Note: the PDK is modified. The flow below ran on IHP SG13G2 with a modified .lib file, in which the cells' delays, pin capacitances and power were randomly rescaled. The results are therefore not those of the original IHP SG13G2. The other PDK files (.lef, .gds, wire RC) are unchanged.

==> src/rtl/add_sequencer.sv <==
`timescale 1ns/1ps
// add_sequencer: multi-cycle add/subtract controller. A WIDTH-bit request is
// accepted through valid/ready, folded through one SLICE-bit ripple adder over
// N = WIDTH/SLICE cycles (LSB slice first), and held with carry, zero and
// signed-overflow flags until the consumer takes it.
module add_sequencer #(
  parameter int WIDTH = 32,
  parameter int SLICE = 8
) (
  input  logic             clk,
  input  logic             rst_n,
  input  logic             in_valid,
  output logic             in_ready,
  input  logic [WIDTH-1:0] a,
  input  logic [WIDTH-1:0] b,
  input  logic [1:0]       op,
  input  logic             cin,
  output logic             out_valid,
  input  logic             out_ready,
  output logic [WIDTH-1:0] res,
  output logic             cout,
  output logic             zero,
  output logic             ovf,
  output logic             busy
);

  localparam int N   = WIDTH / SLICE;
  localparam int CW  = (N > 1) ? $clog2(N) : 1;
  localparam int MSB = WIDTH - 1;
  localparam logic [CW-1:0] LAST = CW'(N - 1);

  // A width that does not split into whole slices cannot be sequenced.
  if ((WIDTH % SLICE) != 0) begin : g_bad_params
    $error("add_sequencer: WIDTH (%0d) must be a multiple of SLICE (%0d)", WIDTH, SLICE);
  end

  typedef enum logic [1:0] {IDLE, RUN, DONE} state_t;
  typedef enum logic [1:0] {OP_ADD = 2'b00, OP_ADC = 2'b01, OP_SUB = 2'b10, OP_SBB = 2'b11} op_t;

  state_t           state_q, state_d;
  logic [CW-1:0]    cnt_q, cnt_d;
  logic             carry_q, carry_d;
  logic [WIDTH-1:0] a_q, a_d;
  logic [WIDTH-1:0] b_q, b_d;     // effective B (already inverted for SUB/SBB)
  logic [WIDTH-1:0] res_q, res_d;
  logic             cout_q, cout_d;
  logic             ovf_q, ovf_d;

  logic [SLICE-1:0] a_slice, b_slice;
  logic [SLICE:0]   slice_sum;

  // The single adder slice: operand slice selected by the counter plus the carry register.
  always_comb begin
    a_slice   = a_q[int'(cnt_q) * SLICE +: SLICE];
    b_slice   = b_q[int'(cnt_q) * SLICE +: SLICE];
    slice_sum = {1'b0, a_slice} + {1'b0, b_slice} + {{SLICE{1'b0}}, carry_q};
  end

  // Next-state and datapath update for the IDLE -> RUN -> DONE sequence.
  always_comb begin
    // NOTE: every _d gets its hold value first so no path through the case leaves it unassigned (no latch).
    state_d = state_q;
    cnt_d   = cnt_q;
    carry_d = carry_q;
    a_d     = a_q;
    b_d     = b_q;
    res_d   = res_q;
    cout_d  = cout_q;
    ovf_d   = ovf_q;
    unique case (state_q)
      IDLE: begin
        if (in_valid) begin
          a_d     = a;
          b_d     = op[1] ? ~b : b;
          cnt_d   = '0;
          state_d = RUN;
          unique case (op_t'(op))
            OP_ADD:  carry_d = 1'b0;
            OP_ADC:  carry_d = cin;
            OP_SUB:  carry_d = 1'b1;
            OP_SBB:  carry_d = ~cin;
            default: carry_d = 1'b0;
          endcase
        end
      end
      RUN: begin
        res_d[int'(cnt_q) * SLICE +: SLICE] = slice_sum[SLICE-1:0];
        carry_d = slice_sum[SLICE];
        if (cnt_q == LAST) begin
          // slice_sum[SLICE-1] is the MSB of the finished result on the last slice.
          cout_d  = slice_sum[SLICE];
          ovf_d   = (a_q[MSB] == b_q[MSB]) && (slice_sum[SLICE-1] != a_q[MSB]);
          state_d = DONE;
        end else begin
          cnt_d = cnt_q + CW'(1);
        end
      end
      DONE: begin
        if (out_ready) state_d = IDLE;
      end
      default: state_d = IDLE;
    endcase
  end

  // State and datapath registers with synchronous active-low reset.
  always_ff @(posedge clk) begin
    // NOTE: registers use non-blocking assignments so every flop samples pre-edge values.
    if (!rst_n) begin
      state_q <= IDLE;
      cnt_q   <= '0;
      carry_q <= 1'b0;
      a_q     <= '0;
      b_q     <= '0;
      res_q   <= '0;
      cout_q  <= 1'b0;
      ovf_q   <= 1'b0;
    end else begin
      state_q <= state_d;
      cnt_q   <= cnt_d;
      carry_q <= carry_d;
      a_q     <= a_d;
      b_q     <= b_d;
      res_q   <= res_d;
      cout_q  <= cout_d;
      ovf_q   <= ovf_d;
    end
  end

  assign in_ready  = (state_q == IDLE);
  assign out_valid = (state_q == DONE);
  assign busy      = (state_q != IDLE);
  assign res       = res_q;
  assign cout      = cout_q;
  assign ovf       = ovf_q;
  assign zero      = ~|res_q;

endmodule

==> config.mk <==
export PLATFORM = ihp-sg13g2
export DESIGN_NAME = add_sequencer
export DESIGN_NICKNAME = d
export VERILOG_FILES = /design/src/rtl/add_sequencer.sv
export SDC_FILE = /design/constraint.sdc
export NUM_CORES = 1
export LEC_CHECK = 0
export ABC_AREA = 1
export BUFFER_PORTS_ARGS = -buffer_cell sg13g2_buf_2
export CAP_MARGIN = 5
export CORE_AREA = 18 18 193 127
export CTS_CLUSTER_DIAMETER = 50
export DETAILED_ROUTE_END_ITERATION = 10
export DIE_AREA = 0 0 211 145
export LIB_FILES = /design/modified/sg13g2_stdcell_typ_1p20V_25C.lib
export PLACE_DENSITY = 0.76
export SLEW_MARGIN = 10
export SYNTH_ARGS = -nofsm -noshare
export SYNTH_HDL_FRONTEND = slang
export SYNTH_SLANG_ARGS = --single-unit
==> constraint.sdc <==
create_clock -name clk -period 1.9 [get_ports clk]
set_input_delay 0.095 -clock clk [delete_from_list [all_inputs] [get_ports clk]]
set_output_delay 0.095 -clock clk [all_outputs]
set_load 0.02 [all_outputs]
==> ihp-sg13g2_excerpts/config.mk <==
# Some lines of ihp-sg13g2/config.mk
# The design's config.mk overrides what is set with ?=.
export DONT_USE_CELLS += \
sg13g2_lgcp_1 \
sg13g2_sighold \
sg13g2_slgcp_1 \
sg13g2_dfrbp_2
export MIN_ROUTING_LAYER    ?= Metal2
export MAX_ROUTING_LAYER    ?= Metal5
==> ihp-sg13g2_excerpts/tech.lef <==
# Some lines of ihp-sg13g2/lef/sg13g2_tech.lef
LAYER Metal2
  TYPE ROUTING ;
  DIRECTION VERTICAL ;
  PITCH 0.48 ;
  WIDTH 0.20 ;
END Metal2
LAYER Metal3
  TYPE ROUTING ;
  DIRECTION HORIZONTAL ;
  PITCH 0.42 ;
  WIDTH 0.20 ;
END Metal3
LAYER Metal4
  TYPE ROUTING ;
  DIRECTION VERTICAL ;
  PITCH 0.48 ;
  WIDTH 0.20 ;
END Metal4
LAYER Metal5
  TYPE ROUTING ;
  DIRECTION HORIZONTAL ;
  PITCH 0.42 ;
  WIDTH 0.20 ;
END Metal5
# Some lines of ihp-sg13g2/lef/sg13g2_stdcell.lef
SITE CoreSite
  CLASS CORE ;
  SIZE 0.48 BY 3.78 ;
END CoreSite
==> ihp-sg13g2_excerpts/setRC.tcl <==
# Some lines of ihp-sg13g2/setRC.tcl
# kohm/um and pF/um, for estimates until the routed wires are extracted.
set_layer_rc -layer Metal2 -resistance 2.53519E-03 -capacitance 1.69121E-04
set_layer_rc -layer Metal3 -resistance 1.54329E-03 -capacitance 1.82832E-04
set_layer_rc -layer Metal4 -resistance 6.31424E-04 -capacitance 1.66454E-04
set_layer_rc -layer Metal5 -resistance 6.84051E-04 -capacitance 8.57431E-05
set_wire_rc -signal -resistance 2.07259E-03 -capacitance 1.73072E-04
set_wire_rc -clock -resistance 2.48603E-03 -capacitance 1.44812E-04
==> ihp-sg13g2_excerpts/modified/cells.lib <==
/* modified .lib (not the original values) */
/* Excerpt of the modified library that the flow read. Cells: for some kinds of gate, the type with
   the most total area after synthesis. Some cells of the worst setup path after synthesis are
   included. Some of that path's arcs have their delay table, with only the index points near the
   path's slews and loads. Where several tables fit an arc's edges, the slowest sets its delay;
   tables that set no delay on this path are left out. The other tables are samples, cut to their
   first index points. Everything else is left out. */
/* /design/modified/sg13g2_stdcell_typ_1p20V_25C.lib (modified) */
library (sg13g2_stdcell_typ_1p20V_25C) {
  delay_model : table_lookup;
  capacitive_load_unit (1,pf);
  leakage_power_unit : "1pW";
  time_unit : "1ns";
  voltage_unit : "1V";
  nom_voltage : 1.2;
  power_lut_template (POWER_7x7ds1) {
    variable_1 : input_transition_time;
    variable_2 : total_output_net_capacitance;
  }
  lu_table_template (TIMING_DELAY_7x7ds1) {
    variable_1 : input_net_transition;
    variable_2 : total_output_net_capacitance;
  }
  power_lut_template (passive_POWER_7x1ds1) {
    variable_1 : input_transition_time;
  }
  cell (sg13g2_a21oi_1) {
    area : 9.072;
    pin (Y) {
      direction : "output";
      function : "!((A1*A2)+B1)";
      timing () {
        related_pin : "A2";
        timing_sense : negative_unate;
        timing_type : combinational;
        cell_rise (TIMING_DELAY_7x7ds1) {
          index_1 ("0.0186, 0.0966, 0.174");
          index_2 ("0.001, 0.0234");
          values ( \
            "0.0379124, 0.128651", \
            "0.0573559, 0.15155", \
            "0.0690938, 0.170758" \
          );
        }
      }
    }
    pin (A1) {
      direction : "input";
      capacitance : 0.00337559;
    }
    pin (A2) {
      direction : "input";
      capacitance : 0.00341543;
    }
    pin (B1) {
      direction : "input";
      capacitance : 0.00322368;
    }
  }
  cell (sg13g2_a22oi_1) {
    area : 10.8486;
    cell_leakage_power : 177.747;
    pin (Y) {
      direction : "output";
      function : "!((A1*A2)+(B1*B2))";
    }
    pin (A1) {
      direction : "input";
      capacitance : 0.00347604;
    }
    pin (A2) {
      direction : "input";
      capacitance : 0.00346717;
    }
    pin (B1) {
      direction : "input";
      capacitance : 0.00340241;
    }
    pin (B2) {
      direction : "input";
      capacitance : 0.00337724;
    }
  }
  cell (sg13g2_and2_1) {
    area : 9.072;
    cell_leakage_power : 148.619;
    pin (X) {
      direction : "output";
      function : "(A*B)";
    }
    pin (A) {
      direction : "input";
      capacitance : 0.00200862;
    }
    pin (B) {
      direction : "input";
      capacitance : 0.00200353;
    }
  }
  cell (sg13g2_and2_2) {
    area : 10.8864;
    pin (X) {
      direction : "output";
      function : "(A*B)";
      timing () {
        related_pin : "A";
        timing_sense : positive_unate;
        timing_type : combinational;
        cell_rise (TIMING_DELAY_7x7ds1) {
          index_1 ("0.0186, 0.0966");
          index_2 ("0.001, 0.0468");
          values ( \
            "0.0541733, 0.105539", \
            "0.0781717, 0.130093" \
          );
        }
      }
    }
    pin (A) {
      direction : "input";
      capacitance : 0.00200553;
    }
    pin (B) {
      direction : "input";
      capacitance : 0.00201704;
    }
  }
  cell (sg13g2_buf_1) {
    area : 7.2576;
    cell_leakage_power : 176.507;
    pin (X) {
      direction : "output";
      function : "A";
    }
    pin (A) {
      direction : "input";
      capacitance : 0.00178808;
    }
  }
  cell (sg13g2_buf_8) {
    area : 23.5872;
    pin (X) {
      direction : "output";
      function : "A";
      timing () {
        related_pin : "A";
        timing_sense : positive_unate;
        timing_type : combinational;
        cell_fall (TIMING_DELAY_7x7ds1) {
          index_1 ("0.0186, 0.0966, 0.174");
          index_2 ("0.001, 0.1872");
          values ( \
            "0.0592584, 0.120869", \
            "0.0941861, 0.156934", \
            "0.117441, 0.182223" \
          );
        }
      }
    }
    pin (A) {
      direction : "input";
      capacitance : 0.00676697;
    }
  }
  cell (sg13g2_dfrbpq_1) {
    area : 48.9888;
    cell_leakage_power : 525.831;
    pin (Q) {
      direction : "output";
      function : "IQ";
      timing () {
        related_pin : "CLK";
        timing_sense : non_unate;
        timing_type : rising_edge;
        cell_rise (TIMING_DELAY_7x7ds1) {
          index_1 ("0.0186, 0.0966, 0.174");
          index_2 ("0.001, 0.0234");
          values ( \
            "0.143807, 0.203832", \
            "0.178372, 0.238926", \
            "0.201988, 0.26243" \
          );
        }
      }
    }
    pin (CLK) {
      direction : "input";
      capacitance : 0.00254811;
      internal_power () {
        rise_power (passive_POWER_7x1ds1) {
          index_1 ("0.0186, 0.0966, 0.174");
          values ( \
            "0.0170121, 0.0164172, 0.0164578" \
          );
        }
      }
    }
    pin (D) {
      direction : "input";
      capacitance : 0.00130605;
    }
    pin (RESET_B) {
      direction : "input";
      capacitance : 0.00467973;
    }
    ff (IQ,IQN) {
      clear : "RESET_B'";
      clocked_on : "CLK";
      next_state : "D";
    }
  }
  cell (sg13g2_inv_1) {
    area : 5.4432;
    cell_leakage_power : 68.0435;
    pin (Y) {
      direction : "output";
      function : "!(A)";
      timing () {
        related_pin : "A";
        timing_sense : negative_unate;
        timing_type : combinational;
        cell_rise (TIMING_DELAY_7x7ds1) {
          index_1 ("0.0186, 0.0966");
          index_2 ("0.001, 0.0234, 0.039");
          values ( \
            "0.0230325, 0.0950845, 0.143513", \
            "0.0446134, 0.142664, 0.193023" \
          );
        }
      }
    }
    pin (A) {
      direction : "input";
      capacitance : 0.00237998;
    }
  }
  cell (sg13g2_nand2_1) {
    area : 7.2576;
    cell_leakage_power : 179.553;
    pin (Y) {
      direction : "output";
      function : "!(A*B)";
      timing () {
        related_pin : "A";
        timing_sense : negative_unate;
        timing_type : combinational;
        cell_fall (TIMING_DELAY_7x7ds1) {
          index_1 ("0.0186, 0.0966");
          index_2 ("0.001, 0.0234");
          values ( \
            "0.0328627, 0.135315", \
            "0.057695, 0.180503" \
          );
        }
      }
    }
    pin (A) {
      direction : "input";
      capacitance : 0.00277049;
    }
    pin (B) {
      direction : "input";
      capacitance : 0.002859;
    }
  }
  cell (sg13g2_nor2_1) {
    area : 7.2576;
    cell_leakage_power : 101.996;
    pin (Y) {
      direction : "output";
      function : "!(A+B)";
      internal_power () {
        related_pin : "B";
        rise_power (POWER_7x7ds1) {
          index_1 ("0.0186, 0.0966");
          index_2 ("0.001, 0.0234, 0.039");
          values ( \
            "0.00289849, 0.00344062, 0.00344388", \
            "0.00279025, 0.00311195, 0.00315804" \
          );
        }
      }
    }
    pin (A) {
      direction : "input";
      capacitance : 0.00255417;
    }
    pin (B) {
      direction : "input";
      capacitance : 0.00245201;
    }
  }
  cell (sg13g2_nor2b_1) {
    area : 9.072;
    pin (Y) {
      direction : "output";
      function : "!(A+!B_N)";
      timing () {
        related_pin : "A";
        timing_sense : negative_unate;
        timing_type : combinational;
        cell_fall (TIMING_DELAY_7x7ds1) {
          index_1 ("0.0186, 0.0966, 0.174");
          index_2 ("0.001, 0.0234, 0.039");
          values ( \
            "0.0170546, 0.0574958, 0.0844046", \
            "0.0336018, 0.0934346, 0.122681", \
            "0.0424954, 0.120237, 0.154575" \
          );
        }
      }
    }
    pin (A) {
      direction : "input";
      capacitance : 0.00245572;
    }
    pin (B_N) {
      direction : "input";
      capacitance : 0.00190338;
    }
  }
  cell (sg13g2_o21ai_1) {
    area : 9.072;
    cell_leakage_power : 174.763;
    pin (Y) {
      direction : "output";
      function : "!((A1+A2)*B1)";
      timing () {
        related_pin : "A1";
        timing_sense : negative_unate;
        timing_type : combinational;
        cell_rise (TIMING_DELAY_7x7ds1) {
          index_1 ("0.0186, 0.0966");
          index_2 ("0.001, 0.0234, 0.039");
          values ( \
            "0.0554784, 0.18561, 0.274717", \
            "0.0791391, 0.212507, 0.301848" \
          );
        }
      }
    }
    pin (A1) {
      direction : "input";
      capacitance : 0.00306811;
    }
    pin (A2) {
      direction : "input";
      capacitance : 0.00303995;
    }
    pin (B1) {
      direction : "input";
      capacitance : 0.00292076;
    }
  }
  cell (sg13g2_tiehi) {
    area : 7.2576;
    cell_leakage_power : 84.1958;
    pin (L_HI) {
      direction : "output";
      function : "1";
    }
  }
  cell (sg13g2_xor2_1) {
    area : 14.5152;
    cell_leakage_power : 214.388;
    pin (X) {
      direction : "output";
      function : "(A^B)";
      timing () {
        related_pin : "B";
        timing_sense : positive_unate;
        timing_type : combinational;
        when : "!A";
        cell_rise (TIMING_DELAY_7x7ds1) {
          index_1 ("0.0186, 0.0966");
          index_2 ("0.001, 0.0234, 0.039");
          values ( \
            "0.0516526, 0.140309, 0.20163", \
            "0.0732614, 0.163417, 0.225257" \
          );
        }
      }
      internal_power () {
        related_pin : "B";
        rise_power (POWER_7x7ds1) {
          index_1 ("0.0186, 0.0966, 0.174");
          index_2 ("0.001, 0.0234");
          values ( \
            "0.00912851, 0.00859063", \
            "0.00823329, 0.00816197", \
            "0.00803334, 0.00806055" \
          );
        }
      }
    }
    pin (A) {
      direction : "input";
      capacitance : 0.00517074;
    }
    pin (B) {
      direction : "input";
      capacitance : 0.00462205;
    }
  }
}
The following results are with the modified .lib, not the original.
Use of the excerpt's cells after synthesis

Cells by type:

| cell                          | number | total area (um2) |
|---|---|---|
| dfrbpq_1                      | 103    | 5045.8 |
| nor2_1                        | 182    | 1320.9 |
| xor2_1                        | 45     | 653.2 |
| a22oi_1                       | 25     | 271.2 |
| and2_1                        | 27     | 244.9 |
| buf_1                         | 33     | 239.5 |
| a21oi_1                       | 22     | 199.6 |
| nand2_1                       | 25     | 181.4 |
| inv_1                         | 33     | 179.6 |
| nor2b_1                       | 7      | 63.5 |
| buf_8                         | 2      | 47.2 |
| o21ai_1                       | 3      | 27.2 |
| and2_2                        | 2      | 21.8 |
| tiehi                         | 1      | 7.3 |
| types not in the excerpt (15) | 136    | 1426.1 |
| total                         | 646    | 9929.3 |

Cell delays on the worst setup path before layout

No wires, ideal clock.

Kind: register to register
Clock arrival at the launching flip-flop: 0.0000 ns

Arcs:

| cell     | timing arc | edge in and out | input transition (ns) | fanout | output load (pF) | cell delay (ns) |
|---|---|---|---|---|---|---|
| dfrbpq_1 | CLK to Q   | rise to rise    | 0.0000                | 1      | 0.0137           | 0.1695 |
| buf_16   | A to X     | rise to rise    | 0.0606                | 9      | 0.0354           | 0.0781 |
| nor2_2   | A to Y     | rise to fall    | 0.0232                | 1      | 0.0066           | 0.0251 |
| buf_8    | A to X     | fall to fall    | 0.0174                | 8      | 0.0259           | 0.0670 |
| and2_1   | A to X     | fall to fall    | 0.0237                | 1      | 0.0049           | 0.0451 |
| nor2_2   | A to Y     | fall to rise    | 0.0177                | 1      | 0.0020           | 0.0329 |
| and2_2   | A to X     | rise to rise    | 0.0217                | 2      | 0.0082           | 0.0633 |
| nand2_2  | B to Y     | rise to fall    | 0.0238                | 2      | 0.0084           | 0.0561 |
| a21oi_2  | A1 to Y    | fall to rise    | 0.0417                | 2      | 0.0072           | 0.0474 |
| nor2b_1  | A to Y     | rise to fall    | 0.0401                | 1      | 0.0046           | 0.0290 |
| nor2b_2  | A to Y     | fall to rise    | 0.0228                | 2      | 0.0072           | 0.0393 |
| nor2b_1  | A to Y     | rise to fall    | 0.0381                | 1      | 0.0046           | 0.0285 |
| nor2b_2  | A to Y     | fall to rise    | 0.0230                | 2      | 0.0096           | 0.0449 |
| nor2b_2  | A to Y     | rise to fall    | 0.0456                | 1      | 0.0046           | 0.0249 |
| nor2b_2  | A to Y     | fall to rise    | 0.0202                | 2      | 0.0096           | 0.0443 |
| nor2b_2  | A to Y     | rise to fall    | 0.0455                | 1      | 0.0046           | 0.0249 |
| nor2b_2  | A to Y     | fall to rise    | 0.0203                | 2      | 0.0096           | 0.0443 |
| nor2b_2  | A to Y     | rise to fall    | 0.0456                | 1      | 0.0046           | 0.0249 |
| nor2b_2  | A to Y     | fall to rise    | 0.0202                | 2      | 0.0096           | 0.0443 |
| nor2b_2  | A to Y     | rise to fall    | 0.0455                | 1      | 0.0046           | 0.0249 |
| nor2b_2  | A to Y     | fall to rise    | 0.0202                | 3      | 0.0112           | 0.0480 |
| xor2_1   | B to X     | rise to rise    | 0.0506                | 2      | 0.0062           | 0.0811 |
| nand2_1  | A to Y     | rise to fall    | 0.0568                | 1      | 0.0034           | 0.0569 |
| a21oi_1  | A2 to Y    | fall to rise    | 0.0423                | 1      | 0.0013           | 0.0450 |

Arrival time: 1.1897 ns
Data required time: 1.7913 ns
Slack: 0.6016 ns

The following results are with the modified .lib, not the original.
==> run metrics <==
run status finished with violations; failing checks max-fanout violations; DIE AREA 30,600 sq um; Int Power 7.05 mW; dpl ws 255 ps; DRC viols 0; 1st-iter DRT viols 271; # diodes 0; Chip Width 211 um; # rows 28; Initial Util 0.537; largest net degree at the start of global routing 17; antenna violations before repair 0; Main synth FF type dfrbpq_1; routed wire length 22,100 um; actual slew at the worst max-slew pin 271 ps; remaining global-route overflow 0; CTS Buffer Depth 2; clock transition at the registers of the reported paths 30 ps; compound-gate portion of the synthesized area 0.0516; CP endpoint kind flop; worst hold path class primary input to flop; top-area cell type share of the netlist area 0.508; DRT Pass-1 Iters 5; Final nets 987; Avg Cell Area, Syn 15.4 sq um; total clock sinks 103; gr usage total 0.0978; Finished Layout Cells 923; critical path peak fanout 6; dpl hpwl 18,000 um; sequential share of power 0.604; worst path required time 2040 ps; unrepaired setup endpoints after global routing no; combinational cell fraction of total power 0.096; crit share post-route 0.882; hold buffer count at cts 24; H-tree depth 4; final hold violation count 0; synth unique cells 29; largest family of logic cells by synthesized area simple AND/OR/NAND/NOR gates; Rel. slew slack 0.892; Buffers on Ports 108; Commonest cells post-synth 182 x nor2_1, 103 x dfrbpq_1, 88 x nor3_1, 45 x xor2_1; Post-Syn Instances 646; Worst Clk Skew 2.73 ps; leakage 599 nW; placed cells 873; PnR worst setup slack 224 ps; min Tclk post-route 1680 ps; max-fanout violation count 1; most common cell in the synthesized netlist nor2_1; Metal3 Routed Length 10,300 um; Pins Over Slew Limit 0; Fin Hold WS 13.6 ps; Psw 1.01 mW; startpoint types flop; power per cell area 626 nW/um^2; register area share after synthesis 0.508; vias in the first global route 5,219; Peak supply drop 0.00896 V; flop2flop setup slack 220 ps; Core Region 18,500 sq um; gpl congestion 0.523; clock power share 0.300; DR WL Metal4 449 um; Yosys top cell by area dfrbpq_1; mux cell area share after synthesis 0; Mapped Area 9930 sq um; CTS tree built; Root Buffer buf_8; crit path kind flop to flop; switch share 0.125; Synth-to-Final Area Change 29.6%; Metal2 WL 11,400 um; Resized cells post-CTS 0; Clock Latency Late Sink 250 ps; Ys Warns 1; first-pass GRT wire length 34,500 um; fill count 902; via count 4,891; flops & latches, synth 103; vias per inst 5.30; Final ANT Viol Nets 0; share of layout cells above drive strength 1 0.169; Tap Cells 0; setup bufs post-CTS 0; final setup fails 0; fmax 597 MHz; cts bufs inserted 17; die height 145 um; simple-gate share of the synthesized area 0.309; MaxCap Viol Count 0; setup_tns 0 ps; wire per inst 24.0 um; Worst Path Arrival 1820 ps; xor/xnor share of the synthesized area 0.0702; IO Pins 109; Final Util 0.696; cells taking the most area after synthesis dfrbpq_1 51%, nor2_1 13%, nor3_1 8.0%
[stage by stage]
| stage | total power [mW] | area, sq um |
|---|---|---|
| after floorplan | 5.36 | 10700 |
| after global placement | 5.60 | 11700 |
| after detailed placement | 5.62 | 11700 |
| after CTS | 8.07 | 12900 |
| after global routing | 8.24 | 12900 |
| final | 8.06 | 12900 |
[critical path: stages, from the launching register on]
cell	delay, ps
dfrbpq_1	210
buf_1	150
nor2_2	60
buf_1	140
nand2_2	50
nand4_1	200
xor2_1	110
nor2b_1	70
nor2b_2	50
nor2b_2	30
nor2b_2	50
nor2b_2	30
nor2b_2	50
nor2b_2	30
nor2b_2	50
nor2b_2	30
nor2b_2	60
xor2_1	90
nand2_1	70
a21oi_1	50
[path summary, 6_finish.rpt]
path	start	endpoint	cells past startpoint
hold / removal	a[31]	a_q[31]$_SDFFE_PN0P_	3
hold reg to reg	a_q[10]$_SDFFE_PN0P_	a_q[10]$_SDFFE_PN0P_	2
setup / recovery	cnt_q[0]$_SDFFE_PN0P_	ovf$_SDFFE_PN0P_	19
setup reg to reg	cnt_q[0]$_SDFFE_PN0P_	ovf$_SDFFE_PN0P_	19
[final cells by class]
class	count	area, sq um	share of cell area
Tie cell	103	748	0.0581
Sequential cell	103	5050	0.392
Inverter	35	209	0.0162
Clock inverter	9	49.0	0.00381
Multi-Input combinational cell	467	4280	0.332
Timing Repair Buffer	189	1790	0.139
Clock buffer	17	749	0.0582
[power by group through the flow]
stage	clock network, mW	logic [mW]	registers [mW]
detailed placement	0	0.717	4.90
global route	2.52	0.843	4.88
floorplan	0	0.479	4.88
finish	2.42	0.773	4.87
global placement	0	0.698	4.90
CTS	2.44	0.764	4.87
[cell families after synthesis]
| kind of cell | count (synthesis) |
|---|---|
| AND/OR/NAND/NOR | 368 |
| flip-flops | 103 |
| buffers and inverters | 75 |
| AO/OA/AOI/OAI | 51 |
| XOR/XNOR | 48 |
| other | 1 |
[sequential cells by signal, summed over array words and instances, names as in the netlist]
name and count:
cnt_q 2, cout 1, state_q 2, b_q 32
a_q 32, res 32, ovf 1, carry_q 1
[metal layers]
layer | vias to the layer above | GRT usage | share of wire
Metal5 | - | 0 | 0
Metal3 | 92 | 0.164 | 0.46
Metal2 | 2175 | 0.235 | 0.52
Metal4 | 0 | 0.000724 | 0.020
Metal1 | 2624 | - | -
[layout by cell type, fill, tap and decap left out, drive strengths merged]
cell type and instances:
and2 29, nor2b 17, nor4 5, nand2 29, o21ai 3, dfrbpq 103
nand4 6, and3 2, inv 44, xnor2 3, buf 182, a22oi 25
nor3 91, a21oi 23, xor2 45, nand2b 2, dlygate4sd3 24, nor2 187
tiehi 103
Power figures use the tool's default switching activity.
